$ cat config.mk
export PLATFORM = ihp-sg13g2
export DESIGN_NAME = mc_controller
export DESIGN_NICKNAME = d
export VERILOG_FILES = /design/src/rtl/mc_controller.sv
export SDC_FILE = /design/constraint.sdc
export NUM_CORES = 1
export LEC_CHECK = 0
export BUFFER_PORTS_ARGS = -buffer_cell sg13g2_buf_1
export CAP_MARGIN = 20
export CORE_AREA = 20 20 83 86
export DETAILED_ROUTE_END_ITERATION = 10
export DIE_AREA = 0 0 103 106
export GPL_ROUTABILITY_DRIVEN = 0
export GPL_TIMING_DRIVEN = 1
export PLACE_DENSITY_LB_ADDON = 0.05
export SETUP_SLACK_MARGIN = 0.02
export SLEW_MARGIN = 20
export SYNTH_ARGS = -nofsm -noshare
export SYNTH_HDL_FRONTEND = slang
export SYNTH_SLANG_ARGS = --single-unit
$ cat constraint.sdc
create_clock -name clk -period 1 [get_ports clk]
set_input_delay 0.2 -clock clk [delete_from_list [all_inputs] [get_ports clk]]
set_output_delay 0.2 -clock clk [all_outputs]
set_load 0.02 [all_outputs]
$ cat src/rtl/mc_controller.sv
// mc_controller: multicycle RV32I control FSM; define MC_ILLEGAL_TRAP_EN to trap unsupported opcodes
module mc_controller (
  input  logic       clk,
  input  logic       reset,
  input  logic [6:0] op,
  input  logic [2:0] funct3,
  input  logic       funct7b5,
  input  logic       Zero,
  input  logic       MemReady,
  output logic       PCWrite,
  output logic       AdrSrc,
  output logic       MemWrite,
  output logic       IRWrite,
  output logic [1:0] ResultSrc,
  output logic [1:0] ALUSrcA,
  output logic [1:0] ALUSrcB,
  output logic [1:0] ImmSrc,
  output logic [2:0] ALUControl,
  output logic       RegWrite,
  output logic       Illegal
);
  typedef enum logic [3:0] {
    FETCH, DECODE, MEMADR, MEMREAD, MEMWB, MEMWRITE, EXECR, EXECI, ALUWB, BEQ, JAL, TRAP
  } state_t;
  localparam logic [6:0] OP_LW = 7'b0000011;
  localparam logic [6:0] OP_SW = 7'b0100011;
  localparam logic [6:0] OP_R  = 7'b0110011;
  localparam logic [6:0] OP_I  = 7'b0010011;
  localparam logic [6:0] OP_B  = 7'b1100011;
  localparam logic [6:0] OP_J  = 7'b1101111;
  state_t r_state, w_next;
  logic [1:0] w_alu_op;
  logic w_pc_write, w_mem_write, w_ir_write, w_reg_write;
`ifdef MC_ILLEGAL_TRAP_EN
  localparam state_t BAD = TRAP;
  logic r_illegal;
  always_ff @(posedge clk)
    r_illegal <= ~reset & (r_illegal | (w_next == TRAP));
  assign Illegal = r_illegal;
`else
  localparam state_t BAD = FETCH;
  assign Illegal = 1'b0;
`endif
  always_ff @(posedge clk)
    r_state <= reset ? FETCH : w_next;
  always_comb begin
    w_next      = r_state;
    w_pc_write  = 1'b0;
    w_mem_write = 1'b0;
    w_ir_write  = 1'b0;
    w_reg_write = 1'b0;
    AdrSrc      = 1'b0;
    ResultSrc   = 2'b00;
    ALUSrcA     = 2'b00;
    ALUSrcB     = 2'b00;
    w_alu_op    = 2'b00;
    case (r_state)
      FETCH: begin
        ALUSrcB    = 2'b10;
        ResultSrc  = 2'b10;
        w_ir_write = MemReady;
        w_pc_write = MemReady;
        w_next     = MemReady ? DECODE : FETCH;
      end
      DECODE: begin
        ALUSrcA = 2'b01;
        ALUSrcB = 2'b01;
        w_next  = (op == OP_LW || op == OP_SW) ? MEMADR :
                  op == OP_R ? EXECR :
                  op == OP_I ? EXECI :
                  op == OP_B ? BEQ :
                  op == OP_J ? JAL : BAD;
      end
      MEMADR: begin
        ALUSrcA = 2'b10;
        ALUSrcB = 2'b01;
        w_next  = op == OP_LW ? MEMREAD : MEMWRITE;
      end
      MEMREAD: begin
        AdrSrc = 1'b1;
        w_next = MemReady ? MEMWB : MEMREAD;
      end
      MEMWB: begin
        ResultSrc   = 2'b01;
        w_reg_write = 1'b1;
        w_next      = FETCH;
      end
      MEMWRITE: begin
        AdrSrc      = 1'b1;
        w_mem_write = 1'b1;
        w_next      = MemReady ? FETCH : MEMWRITE;
      end
      EXECR: begin
        ALUSrcA  = 2'b10;
        w_alu_op = 2'b10;
        w_next   = ALUWB;
      end
      EXECI: begin
        ALUSrcA  = 2'b10;
        ALUSrcB  = 2'b01;
        w_alu_op = 2'b10;
        w_next   = ALUWB;
      end
      ALUWB: begin
        w_reg_write = 1'b1;
        w_next      = FETCH;
      end
      JAL: begin
        ALUSrcA    = 2'b01;
        ALUSrcB    = 2'b10;
        w_pc_write = 1'b1;
        w_next     = ALUWB;
      end
      BEQ: begin
        ALUSrcA    = 2'b10;
        w_alu_op   = 2'b01;
        w_pc_write = Zero;
        w_next     = FETCH;
      end
      default: ;
    endcase
  end
  assign PCWrite  = w_pc_write & ~reset;
  assign IRWrite  = w_ir_write & ~reset;
  assign MemWrite = w_mem_write & ~reset;
  assign RegWrite = w_reg_write & ~reset;
  assign ImmSrc = op == OP_SW ? 2'b01 : op == OP_B ? 2'b10 : op == OP_J ? 2'b11 : 2'b00;
  assign ALUControl = w_alu_op == 2'b00 ? 3'b000 :
                      w_alu_op == 2'b01 ? 3'b001 :
                      funct3 == 3'b000 ? ((op[5] & funct7b5) ? 3'b001 : 3'b000) :
                      funct3 == 3'b010 ? 3'b101 :
                      funct3 == 3'b110 ? 3'b011 :
                      funct3 == 3'b111 ? 3'b010 : 3'b000;
endmodule

==> summary by stage, run 1 <==
Outcome
The run finished, with violations left. The final reports fail on setup timing.

STA
The number of endpoints failing setup at the final stage is 10. The fmax is ~940 MHz. The final count of pins violating max slew is 0.

The time the final worst path needs with I/O delays and setup is between 1 and 1.5 ns. For the pin with the worst max-slew slack, the measured transition is ~0.16 ns. After layout, the worst setup slack is -0.0606 ns.

The final worst clock skew is roughly 0.0040 ns. Setup repair after global routing could not meet its margin everywhere. The max-fanout violation count is 0.

Of the available clock period, the critical path in the final layout requires 1.06. The worst slew margin relative to its limit is 0.936. The hold violation count in the final report came to 0.

Logic synthesis
Counting every instance in the synthesized netlist gives 100. The library cell with the largest summed area after synthesis is sg13g2_dfrbpq_1. The number of flip-flops and latches in the synthesized netlist is 4. The number of library cell types mapped by synthesis is 30. The synthesized netlist occupies a cell area of roughly 1100 sq um.

The share of Yosys cell area claimed by the top area cell type is 0.176. The share of the Yosys chip area taken by registers is 0.176. By area the synthesized netlist is led by sg13g2_dfrbpq_1, sg13g2_nor4_1, sg13g2_nor2_1. Each instance of the synthesized netlist takes up on average between 10 and 15 sq um. The yosys synthesis warning count is 1.

Flow run
Max-cap violations in this run came to 0.

Power
The share of total power dissipated in combinational logic is 0.350. The switching power share of the total is 0.251. The power density over the cells is 234 nW/um^2. For this design the total switching power over the nets is 0.000130 W. IR analysis of the VDD net gives a maximum drop of between 3000 and 4000 uV. For this design the static power due to leakage is between 100 and 150 nW. The internal portion of the total power is roughly 0.00039 W. The proportion of power drawn by flip-flops and latches is 0.431.

The relative contribution of the clock network to total power is 0.218.

Cells and area
The relative area change from synthesis to final layout is 99.0%. The register with the most flip-flops in the layout has 4 of them. The repair_antennas step left the layout with diodes totalling 0. Measured on the finished design, the core utilization comes to 0.586. The final-stage net count is around 200.

Counting flops per register, the top entry is r_state. Summing all non-filler instances in the final layout gives an area of approximately 2200 sq um. The largest registers in the layout are r_state (4).

The ratio of cells with drive above 1 in the final layout is 0.418.

Die
Pin placement for this block handled 32 I/O pins. The number of well taps is 0. Measured along the x axis, the die boundary spans 103 um.

The core footprint is 3770 sq um. The floorplan step defined a die boundary enclosing 10,900 sq um. The die outline height is 106 um.

The effective utilization at floorplan is 0.294. The initialized floorplan defines 16 standard-cell rows.

Setup path
Traced cell by cell, the critical path runs through or2_1 -> nor3_2 -> and2_2 -> buf_1 -> buf_8. The required time at the endpoint of the critical path is 0.80 ns. Among all stages on the critical path, the largest delay is contributed by sg13g2_dfrbpq_2.

The worst setup path is launched from a flop. The worst path buffer plus inverter count is 2. At the worst endpoint, the arrival time is between 0.8 and 0.9 ns. The highest fanout seen on the critical path is 4. The kind of cell adding the most delay to the critical path is simple AND/OR/NAND/NOR gates. The delay contributed by the slowest stage of the critical path is 0.20 ns. The worst setup path is captured at an output port.

The setup path with the least slack is of type flop to output port.

Clock tree
The cell at the root of the clock tree is sg13g2_buf_2. The number of hold buffers added after CTS was 0. Clock-pin slew was measured on the worst setup and hold paths at ~0.030 ns.

The number of sinks on the clock net is 4. TritonCTS built the clock tree. In this run the deepest clock path goes through 2 buffers. The H-tree depth is 1. The insertion delay of the later-clocked pin in the worst-skew pair is between 0.1 and 0.15 ns.

The number of buffers added by the clock tree synthesis step is 3.

GRT
The global-route congestion overflow total is 0. The number of global-route vias before repair is roughly 940. The initial antenna violation count came to 0. The first global-routing pass estimated about 5700 um of wire. In the global route stage, overall resource usage came out at 0.0471.

The maximum number of pins on one net before global-route repair is 9.

Min path
The min-delay analysis places its worst path in the category input pin to flop.

Route
The post-detailed-route DRC marker count is 0. The detailed-route wire length per cell is between 15 and 20 um. In the routed layout, each cell is associated on average with a via count of 5.00. The via count of the routed design is 945. The final layout contains routed wiring with a total length of approximately 3800 um. The number of iterations in the first detailed-routing pass is 4. The number of DRC markers in iteration 0 is 46. The final antenna-violating net count is 0.

Placement
Once placement finished, the instance area stood at approximately 1600 sq um. The worst slack at placement is -0.0676 ns. The half-perimeter wire length after placement is slightly below 3000 um.

The count of input and output buffers is 30.
## timing repair
action                     in CTS  in global routing
setup buffers                  18                  8
setup endpoints to repair      16                 19
resized for setup              50                 25
pin swaps                      19                 17
## power by group through the flow
stage | clock [W] | sequential (W) | combinational [W]
final | 0.000113 | 0.000223 | 0.000182
after global routing | 0.000127 | 0.000223 | 0.000195
after CTS | 0.000116 | 0.000223 | 0.000158
after detailed placement | 0 | 0.000224 | 0.000122
after global placement | 0 | 0.000224 | 0.000121
after floorplan | 0 | 0.000225 | 0.0000625
## cell usage in the layout, fill, tap and decap left out, types with 5 or more instances in the layout
cell / count
sg13g2_buf_1: 51
sg13g2_buf_2: 25
sg13g2_buf_8: 14
sg13g2_nor2_2: 9
sg13g2_o21ai_1: 7
sg13g2_nor4_2: 6
sg13g2_nand2_2: 5
## synth_stat cells
cell type	count
sg13g2_nor2_1	10
sg13g2_nand2_1	8
sg13g2_a21oi_1	7
sg13g2_nor3_1	7
sg13g2_nor4_1	7
sg13g2_o21ai_1	7
sg13g2_inv_1	5
sg13g2_nand2b_1	5
sg13g2_and2_1	4
sg13g2_dfrbpq_1	4
sg13g2_or2_1	4
sg13g2_a221oi_1	3
sg13g2_a22oi_1	3
sg13g2_buf_1	3
sg13g2_nor2b_1	3
sg13g2_inv_2	2
sg13g2_nand3_1	2
sg13g2_nor2b_2	2
sg13g2_nor4_2	2
sg13g2_xnor2_1	2
sg13g2_a21oi_2	1
sg13g2_and3_1	1
sg13g2_and4_1	1
sg13g2_buf_2	1
sg13g2_buf_4	1
sg13g2_nand4_1	1
sg13g2_nor2_2	1
sg13g2_tiehi	1
sg13g2_tielo	1
sg13g2_xor2_1	1
## layout make-up
class | instances | area (sq um)
Clock buffer | 4 | 34.5
Inverter | 7 | 47.2
Sequential cell | 4 | 203
Timing Repair Buffer | 87 | 938
Multi-Input combinational cell | 82 | 951
Tie cell | 5 | 36.3
Fill cell | 234 | 1560
## metal layers
metal / wire (um) / part of all wire / global-route usage
Metal2: 2120 / 0.56 / 0.128
Metal5: 0 / 0 / 0
Metal3: 1530 / 0.41 / 0.0678
Metal4: 125 / 0.033 / 0.00230
## worst paths after layout
path / from / endpoint / slack (ns) / cells after the start
worst max-delay path: r_state[2] / IRWrite / -0.06 / 5
worst min-delay path: reset / r_state[3] / 0.40 / 3
worst max register to register: r_state[3] / r_state[2] / -0.03 / 7
worst min register to register: r_state[3] / r_state[0] / 0.56 / 3
## per-stage QoR
stage | hold slack [ns] | std cells | TNS, ns | power (W)
global placement | 0.491 | 161 | -0.252 | 0.000345
global route | 0.421 | 189 | -1.26 | 0.000545
CTS | 0.404 | 182 | -0.232 | 0.000497
finish | 0.404 | 189 | -0.270 | 0.000518
detailed placement | 0.486 | 161 | -0.341 | 0.000347
floorplan | 0.253 | 103 | -0.00929 | 0.000287
## cell families after synthesis
kind of cell | Yosys count | synth area share
AND/OR/NAND/NOR | 58 | 0.497
AO/OA/AOI/OAI | 21 | 0.196
flip-flops | 4 | 0.176
XOR/XNOR | 3 | 0.0392
other | 2 | 0.0131
buffers and inverters | 12 | 0.0784
## worst reg2reg max path, stage delays in order, from the launching register on
cell and delay [ns]:
sg13g2_dfrbpq_2 0.24, sg13g2_buf_8 0.10, sg13g2_buf_8 0.06, sg13g2_o21ai_1 0.06
sg13g2_a221oi_1 0.14, sg13g2_buf_2 0.12, sg13g2_nor4_2 0.05, sg13g2_nor4_2 0.11
Note: power is estimated with default switching activity, not from simulation.
==> inputs of run 2 (changes only) <==
--- a/config.mk
+++ b/config.mk
@@ -5,12 +5,12 @@
 export SDC_FILE = /design/constraint.sdc
 export NUM_CORES = 1
 export LEC_CHECK = 0
+export ABC_AREA = 1
 export BUFFER_PORTS_ARGS = -buffer_cell sg13g2_buf_1
 export CAP_MARGIN = 20
 export CORE_AREA = 20 20 83 86
 export DETAILED_ROUTE_END_ITERATION = 10
 export DIE_AREA = 0 0 103 106
-export GPL_ROUTABILITY_DRIVEN = 0
 export GPL_TIMING_DRIVEN = 1
 export PLACE_DENSITY_LB_ADDON = 0.05
 export SETUP_SLACK_MARGIN = 0.02
==> run 2 against run 1 <==
  * The run still ends with setup timing unresolved
  * Hold slack worse by 0.057 ns
  * Worst setup slack worse by 0.018 ns
  * Clock-buffer cell count down 1
  * Highest routed layer is now Metal3
  * Utilization down 13 points
  * Sequential cell count unchanged
  * Sequential share of layout area up 2.5 points
  * Global-route usage down 0.89 points
  * Clock skew about the same
  * Sequential power up 2%
==> summary by stage, run 2 <==
Logic synthesis
The compound-cell area share of the yosys netlist is 0.119 (was 0.196). The predominant post-synthesis flop cell is sg13g2_dfrbpq_1 (unchanged). The yosys synthesis warning count is 1 (unchanged). The synthesized netlist cell count is 105 (was 100). The fraction of synthesized area in multiplexers is 0 (unchanged). Top area cells in the synthesized netlist: sg13g2_dfrbpq_1, sg13g2_nand2_1, sg13g2_nand2_2 (was sg13g2_dfrbpq_1, sg13g2_nor4_1, sg13g2_nor2_1). The mean instance size in the synthesized netlist is 10.2 sq um (was 11.1 sq um). The library cell with the largest summed area after synthesis is sg13g2_dfrbpq_1 (unchanged). The number of library cell types mapped by synthesis is 24 (was 30).

The main combinational cell family by area after synthesis is simple AND/OR/NAND/NOR gates (unchanged). Commonest cells in the synthesized netlist: sg13g2_nand2_1, sg13g2_nor2_1, sg13g2_inv_1 (was sg13g2_nor2_1, sg13g2_nand2_1). The xor and xnor area share after synthesis is 0 (was 0.0392).

The leading cell type by number of instances after synthesis was sg13g2_nand2_1 (was sg13g2_nor2_1). The basic-gate share of the synthesized area counting and, or, nand and nor cells is 0.558 (was 0.497). The sequential share of the synthesized area is 0.183 (was 0.176). The number of flip-flops and latches in the synthesized netlist is 4 (unchanged).

The post-synthesis instance area was 1070 sq um (was 1110 sq um). The share of Yosys cell area claimed by the top area cell type is 0.183 (was 0.176).

Setup path
The origin of the worst setup path is r_state[3] (was r_state[2]). The kind of end point of the critical path was an output port (unchanged). The worst-case reg-to-reg path depth is 10 (was 7). The critical path capture point is PCWrite (was IRWrite). The critical path class is flop to output port (unchanged). The kind of cell adding the most delay to the critical path is buffers and inverters (was simple AND/OR/NAND/NOR gates).

The critical path's slowest cell is sg13g2_dfrbpq_2 (unchanged). The worst path buffer plus inverter count is 3 (was 2). The type of origin of the critical path was a flop (unchanged).

The end of the worst register-to-register path is r_state[2] (unchanged). The instance count on the critical path is 7 (was 5). Critical Path, Cell by Cell: inv_4 -> nor2_2 -> nand3_1 -> inv_1 -> a21oi_2 -> a21oi_2 -> buf_8 (was or2_1 -> nor3_2 -> and2_2 -> buf_1 -> buf_8).

The reg-to-reg critical path startpoint was r_state[3] (unchanged). The delay contributed by the slowest stage of the critical path is 0.20 ns (about the same). The reg2reg setup slack was 0.01 ns (was -0.03 ns). The arrival time of data at the critical path endpoint is 0.88 ns (was 0.86 ns). The cell occurring most often along the worst timing path is sg13g2_a21oi_2.

The highest fanout seen on the critical path is 3 (was 4). The required time at the endpoint of the critical path is 0.80 ns (about the same).

STA
The hold violation count in the final report was 0 (unchanged). The share of the cycle needed by the critical path after routing came to 1.08 (was 1.06). The time the final worst path needs with I/O delays and setup is 1.08 ns (was 1.06 ns). Unrepaired setup endpoints after global routing: true (unchanged). The max-fanout violation count is 0 (unchanged).

The worst slew margin relative to its limit is 0.932 (was 0.936). The slew of the pin with the lowest slew margin is 0.171 ns (was 0.160 ns). The fmax was 927 MHz (was 943 MHz). The final worst clock skew is 0.00407 ns (was 0.00398 ns). The number of endpoints failing setup at the final stage is 6 (was 10).

The slack of the critical path is -0.0783 ns (was -0.0606 ns). The final count of pins violating max slew is 0 (unchanged).

Power
The proportion of power drawn by flip-flops and latches is 0.484 (was 0.431). The highest ir drop seen on vdd was 2490 uV (was 3280 uV). The power density over the cells came to 273 nW/um^2 (was 234 nW/um^2). The relative contribution of the clock network to total power is 0.205 (was 0.218).

The internal power is 0.000348 W (was 0.000388 W). The total leakage power is 132 nW (was 113 nW). The portion of total power attributed to combinational logic is 0.311 (was 0.350). The switching power share of the total is 0.262 (was 0.251).

The switching power is 0.000124 W (was 0.000130 W).

Cells and area
The ratio of cells with drive above 1 in the final layout is 0.408 (was 0.418). The post-route core utilization is 0.459 (was 0.586). The largest register by flop count is r_state (unchanged). The register area came to 203 sq um (unchanged). The number of fillers in the final layout is 272 (was 234). The area of all placed cells without fillers is 1730 sq um (was 2210 sq um). The relative area change from synthesis to final layout came to 61.9% (was 99.0%). The multi-input logic area is 777 sq um (was 951 sq um). Largest registers ranked by flip-flop count: r_state (4) (unchanged). The most common cell after layout, fill and taps aside was sg13g2_buf_1 (unchanged). Most frequent cells in the layout: sg13g2_buf_1, sg13g2_buf_2, sg13g2_nand2_1 (was sg13g2_buf_1, sg13g2_buf_2, sg13g2_buf_8). The final-stage net count is 186 (was 205). The antenna diode count came to 0 (unchanged). The flip-flop count of the largest register after layout is 4 (unchanged).

Die
The core footprint is 3770 sq um (unchanged). The I/O pin count is 32 (unchanged). The effective utilization at floorplan was 0.284 (was 0.294).

The die width was 103 um (unchanged). The die outline height is 106 um (unchanged). The number of well taps is 0 (unchanged). The full die area was 10,900 sq um (unchanged). The row count was 16 (unchanged).

Route
The wire length on Metal3 came to 1240 um (was 1530 um). The mean number of vias per cell is 4.47 (was 5.00). The final antenna-violating net count was 0 (unchanged).

The via count of the routed design came to 755 (was 945). The total routed wirelength is 3060 um (was 3770 um). The detailed-route wire length per cell came to 18.1 um (was 19.9 um). The number of DRC markers in iteration 0 is 34 (was 46). The number of iterations in the first detailed-routing pass is 4 (unchanged). The Metal4 routed wirelength is 0 um (was 125 um). The post-route Metal2 wirelength came to 1820 um (was 2120 um). The post-detailed-route DRC marker count came to 0 (unchanged).

Placement
The count of input and output buffers is 30 (unchanged). The instance area after placement is 1380 sq um (was 1590 sq um). The congestion estimate from routability-driven global placement came to 0.505. The half-perimeter wire length after placement came to 2470 um (was 2900 um).

GRT
The maximum number of pins on one net before global-route repair came to 9 (unchanged). The global-route congestion overflow total is 0 (unchanged). The number of global-route vias before repair is 780 (was 938). The total routing usage reported by global routing was 0.0382 (was 0.0471). The initial antenna violation count is 0 (unchanged). The global-route wire length before repair came to 4630 um (was 5670 um).

Clock tree
The number of buffers on the longest clock path is 2 (unchanged). The number of buffers added by the clock tree synthesis step is 3 (unchanged). The clock tree from TritonCTS is built (unchanged). The insertion delay of the later-clocked pin in the worst-skew pair is 0.13 ns (was 0.14 ns). The number of buffers inserted for hold repair after clock tree synthesis is 0 (unchanged). The clock transition at the registers of the reported paths came to 0.03 ns (about the same). The H-tree depth was 1 (unchanged). The cell at the root of the clock tree is sg13g2_buf_2 (unchanged). The number of sinks on the clock net came to 4 (unchanged).

Outcome
Result of the run: finished with violations (unchanged). Violated checks: setup timing (unchanged).

Min path
The type of the most critical hold path is input pin to flop (unchanged). The number of instances on the worst hold path came to 4 (was 3).

Flow run
The number of maximum-capacitance constraint violations came to 0 (unchanged).
## run 2: changes by cell type after synthesis, moves of 6 or more
cell,before,now
sg13g2_inv_1,5,11
sg13g2_nand2_2,0,8
sg13g2_nor4_1,7,1
sg13g2_nand2_1,8,21
sg13g2_nor2_2,1,7
## run 2: kinds of logic after synthesis
kind of cell | after synthesis
AND/OR/NAND/NOR | 67
AO/OA/AOI/OAI | 13
other | 2
buffers and inverters | 19
flip-flops | 4
## run 2: worst min-delay path by stage
stage,from,to,slack (ns)
after CTS,reset,r_state[3],0.35
after detailed placement,r_state[0],r_state[0],0.44
after global placement,r_state[0],r_state[0],0.44
after floorplan,reset,r_state[3],0.25
after global routing,reset,r_state[3],0.37
final,op[4],r_state[0],0.35
## run 2: final cells by class
| class | count | area share |
|---|---|---|
| sequential | 4 | 0.117 |
| tie | 5 | 0.0209 |
| timing repair buffer | 59 | 0.319 |
| multi-input combinational | 80 | 0.448 |
| inverter | 18 | 0.0785 |
| clock buffer | 3 | 0.0157 |
## run 2: routing by layer
metal   track usage  up-vias  share of wire
Metal5            0        -              0
Metal1            -      452              -
Metal4            0        0              0
Metal3       0.0612        0           0.41
Metal2       0.0970      303           0.59
## run 2: worst min-delay path, stage by stage
cell and delay, ns:
sg13g2_buf_8 0.06, sg13g2_buf_1 0.08, sg13g2_nand4_1 0.05, sg13g2_a21oi_1 0.06
## run 2: per-stage QoR
step	total power [W]	setup TNS [ns]	std cells	hold WS [ns]	setup WS [ns]
after global routing	0.000501	-0.943	169	0.372	-0.161
after detailed placement	0.000344	0	148	0.439	0.0174
after global placement	0.000343	0	148	0.439	0.0211
final	0.000472	-0.101	169	0.347	-0.0783
after floorplan	0.000295	0	108	0.253	0.0576
after CTS	0.000454	-0.0689	159	0.347	-0.0527
## run 2: power by group through the flow
stage | Clock [W] | Sequential, W | Combinational (W)
after floorplan | 0 | 0.000228 | 0.0000665
after global placement | 0 | 0.000229 | 0.000114
after detailed placement | 0 | 0.000229 | 0.000115
after CTS | 0.000100 | 0.000229 | 0.000126
after global routing | 0.000111 | 0.000229 | 0.000162
final | 0.0000970 | 0.000228 | 0.000147
## run 2: timing repair
action | CTS | global route
hold endpoints to repair | 0 | 0
setup buffers | 8 | 12
resized for setup | 25 | 22
setup endpoints to repair | 14 | 18
pin swaps | 2 | 14
==> inputs of run 3 (changes only) <==
--- a/config.mk
+++ b/config.mk
@@ -5,7 +5,6 @@
 export SDC_FILE = /design/constraint.sdc
 export NUM_CORES = 1
 export LEC_CHECK = 0
-export ABC_AREA = 1
 export BUFFER_PORTS_ARGS = -buffer_cell sg13g2_buf_1
 export CAP_MARGIN = 20
 export CORE_AREA = 20 20 83 86
@@ -13,6 +12,7 @@
 export DIE_AREA = 0 0 103 106
 export GPL_TIMING_DRIVEN = 1
 export PLACE_DENSITY_LB_ADDON = 0.05
+export REMOVE_ABC_BUFFERS = 1
 export SETUP_SLACK_MARGIN = 0.02
 export SLEW_MARGIN = 20
 export SYNTH_ARGS = -nofsm -noshare
==> run 3 against run 2 <==
  * Die area stayed put
  * Combinational power is 13% higher
  * Cell count is 10% higher
  * Sequential power is 2% lower
  * Critical path depth is 3 lower
  * Total power is 2.7% higher
  * Clock-buffer cell count stayed put
  * The flow still finishes with violations (setup timing)
  * First-iteration DRC count is 21% higher
  * Non-clock buffer count is 26 higher
  * Clock power is 2% lower
  * Global-route usage is 0.87 points higher
  * Register-to-register slack worse by 0.02 ns
==> summary by stage, run 3 (synthesized netlist as in run 1, its figures left out) <==
Outcome
Result of the run: finished with violations (unchanged). Violated checks: setup timing (unchanged).

Die
The full die area is 10,900 sq um (unchanged). The effective utilization at floorplan is 0.294 (was 0.284). The I/O pin count was 32 (unchanged). The number of well taps is 0 (unchanged). The core footprint is 3770 sq um (unchanged). The row count was 16 (unchanged).

The die outline height was 106 um (unchanged). The die width is 103 um (unchanged).

GRT
The maximum number of pins on one net before global-route repair is 9 (unchanged). The global-route wire length before repair came to 5830 um (was 4630 um). The global-route congestion overflow total is 0 (unchanged). The highest-utilization routing layer at the global route stage is Metal2 (unchanged). The Metal3 capacity usage during global routing was 0.0731 (was 0.0612). The Metal2 demand-to-capacity share in global routing came to 0.122 (was 0.0970). The number of global-route vias before repair was 1,002 (was 780).

The initial antenna violation count is 0 (unchanged). The total routing usage reported by global routing was 0.0469 (was 0.0382). The Metal4 layer usage reported by global route came to 0 (unchanged).

Clock tree
The number of sinks on the clock net came to 4 (unchanged). The cell at the root of the clock tree is sg13g2_buf_2 (unchanged). The number of buffers inserted for hold repair after clock tree synthesis came to 0 (unchanged). The number of buffers on the longest clock path is 2 (unchanged).

The clock tree from TritonCTS is built (unchanged). The H-tree depth was 1 (unchanged). The insertion delay of the later-clocked pin in the worst-skew pair is 0.13 ns (about the same). The number of buffers added by the clock tree synthesis step is 3 (unchanged). The clock transition at the registers of the reported paths came to 0.03 ns (about the same).

Cells and area
The flip-flop count of the largest register after layout came to 4 (unchanged). The largest register by flop count is r_state (unchanged). The most common cell after layout, fill and taps aside is sg13g2_buf_1 (unchanged).

The area of all placed cells without fillers was 2080 sq um (was 1730 sq um). The ratio of cells with drive above 1 in the final layout was 0.382 (was 0.408). Largest registers ranked by flip-flop count: r_state (4) (unchanged). The number of fillers in the final layout is 240 (was 272). The relative area change from synthesis to final layout came to 87.4% (was 61.9%). The final non-filler cell total is 186 (was 169). Most frequent cells in the layout: sg13g2_buf_1, sg13g2_buf_2, sg13g2_o21ai_1 (was sg13g2_buf_1, sg13g2_buf_2, sg13g2_nand2_1).

The antenna diode count came to 0 (unchanged). The final-stage net count was 203 (was 186).

Setup path
The kind of end point of the critical path is an output port (unchanged). The arrival time of data at the critical path endpoint is 0.83 ns (was 0.88 ns). The reg2reg setup slack is -0.01 ns (was 0.01 ns). The worst-case reg-to-reg path depth is 6 (was 10). The end of the worst register-to-register path is r_state[2] (unchanged). The critical path's slowest cell is sg13g2_dfrbpq_2 (unchanged). The delay contributed by the slowest stage of the critical path is 0.23 ns (was 0.20 ns). The highest fanout seen on the critical path is 7 (was 3).

The type of origin of the critical path was a flop (unchanged). The required time at the endpoint of the critical path is 0.80 ns (about the same). The cell occurring most often along the worst timing path is sg13g2_buf_2 (was sg13g2_a21oi_2).

The worst path buffer plus inverter count is 2 (was 3). The critical path class is flop to output port (unchanged). The reg-to-reg critical path startpoint is r_state[3] (unchanged). Critical Path, Cell by Cell: buf_2 -> nor4_1 -> or2_1 -> buf_2 (was inv_4 -> nor2_2 -> nand3_1 -> inv_1 -> a21oi_2 -> a21oi_2 -> buf_8). The kind of cell adding the most delay to the critical path is simple AND/OR/NAND/NOR gates (was buffers and inverters).

STA
The share of the cycle needed by the critical path after routing came to 1.03 (was 1.08). Unrepaired setup endpoints after global routing: true (unchanged). The time the final worst path needs with I/O delays and setup is 1.03 ns (was 1.08 ns).

The final worst clock skew is 0.00161 ns (was 0.00407 ns). The worst slew margin relative to its limit is 0.941 (was 0.932). The number of endpoints failing setup at the final stage is 7 (was 6). The final setup TNS was -0.121 ns (was -0.101 ns). The slew of the pin with the lowest slew margin is 0.148 ns (was 0.171 ns). The slack of the critical path is -0.0339 ns (was -0.0783 ns). The hold violation count in the final report was 0 (unchanged). The fmax is 967 MHz (was 927 MHz). The max-fanout violation count is 0 (unchanged). The final count of pins violating max slew was 0 (unchanged).

Power
The total leakage power is 118 nW (was 132 nW). The highest ir drop seen on vdd was 653 uV (was 2490 uV). The power density over the cells came to 233 nW/um^2 (was 273 nW/um^2).

Route
The number of iterations in the first detailed-routing pass is 4 (unchanged). The post-route Metal2 wirelength came to 1970 um (was 1820 um). The wire length on Metal3 was 1610 um (was 1240 um).

The number of DRC markers in iteration 0 is 41 (was 34). The post-detailed-route DRC marker count was 0 (unchanged). The via count of the routed design is 977 (was 755). The mean number of vias per cell is 5.25 (was 4.47).

The total routed wirelength was 3690 um (was 3060 um). The detailed-route wire length per cell is 19.9 um (was 18.1 um). The Metal4 routed wirelength was 119 um (was 0 um). The final antenna-violating net count is 0 (unchanged).

Min path
The type of the most critical hold path is input pin to flop (unchanged). The number of instances on the worst hold path is 3 (was 4). The worst min-delay path endpoint is r_state[3] (was r_state[0]). The launch instance of the worst min-delay path is reset (was op[4]).

Placement
The cell count after placement is 168 (was 148). The count of input and output buffers is 30 (unchanged). The half-perimeter wire length after placement is 2910 um (was 2470 um).

The instance area after placement is 1650 sq um (was 1380 sq um). The weighted congestion at the end of routability-driven global placement is 0.585 (was 0.505).

Flow run
The number of maximum-capacitance constraint violations came to 0 (unchanged).
## run 3: cell types whose count changed in the layout (fill, tap and decap cells not counted), sizes merged, moves of 4 or more
cell / before / now
nor2: 19 / 11
inv: 18 / 7
buf: 62 / 88
nand2b: 0 / 5
or2: 0 / 4
nand2: 29 / 8
nor4: 1 / 9
## run 3: worst max-delay path by stage
stage	start	to	slack, ns	cells past startpoint
floorplan	r_state[1]	PCWrite	-0.26	4
global placement	op[5]	r_state[1]	-0.04	6
detailed placement	op[3]	r_state[2]	-0.07	6
CTS	r_state[1]	PCWrite	-0.04	6
global route	r_state[3]	ALUControl[0]	-0.10	4
finish	r_state[3]	ALUControl[0]	-0.03	4
## run 3: worst register-to-register path, delay by kind of cell (launching register included)
kind	cells	stage delay (ns)
simple gates	5	0.56
buf+inv	1	0.08
flops	1	0.23
## run 3: timing repair
action,4_1_cts,5_1_grt
endpoints found under the setup margin,16,18
pin swaps,10,10
setup buffers,10,6
gates resized for setup,37,24
gates cloned,0,0
## run 3: per-layer routing
| metal | up-vias | share of wire |
|---|---|---|
| Metal1 | 522 | - |
| Metal2 | 437 | 0.53 |
| Metal3 | 18 | 0.44 |
| Metal4 | 0 | 0.032 |
| Metal5 | - | 0 |
## run 3: area by class of cell
type / instances / area, sq um / share of cell area
clock buffer: 3 / 27.2 / 0.0131
inverter: 7 / 47.2 / 0.0227
multi-input combinational: 82 / 927 / 0.446
sequential: 4 / 203 / 0.0976
tie: 5 / 36.3 / 0.0174
timing repair buffer: 85 / 840 / 0.404
## run 3: metrics by stage
stage | setup slack (ns) | util | hold WS, ns | total power, W
after global routing | -0.105 | 0.551 | 0.446 | 0.000512
after floorplan | -0.258 | - | 0.253 | 0.000282
final | -0.0339 | 0.551 | 0.429 | 0.000485
after global placement | -0.0437 | 0.438 | 0.486 | 0.000353
after detailed placement | -0.0658 | 0.438 | 0.471 | 0.000354
after CTS | -0.0435 | 0.500 | 0.409 | 0.000470
## run 3: report_power, final
group	internal [W]	switching [W]
clock	0.0000584	0.0000369
combinational	0.0000856	0.0000802
sequential	0.000222	0.00000227
total	0.000366	0.000119
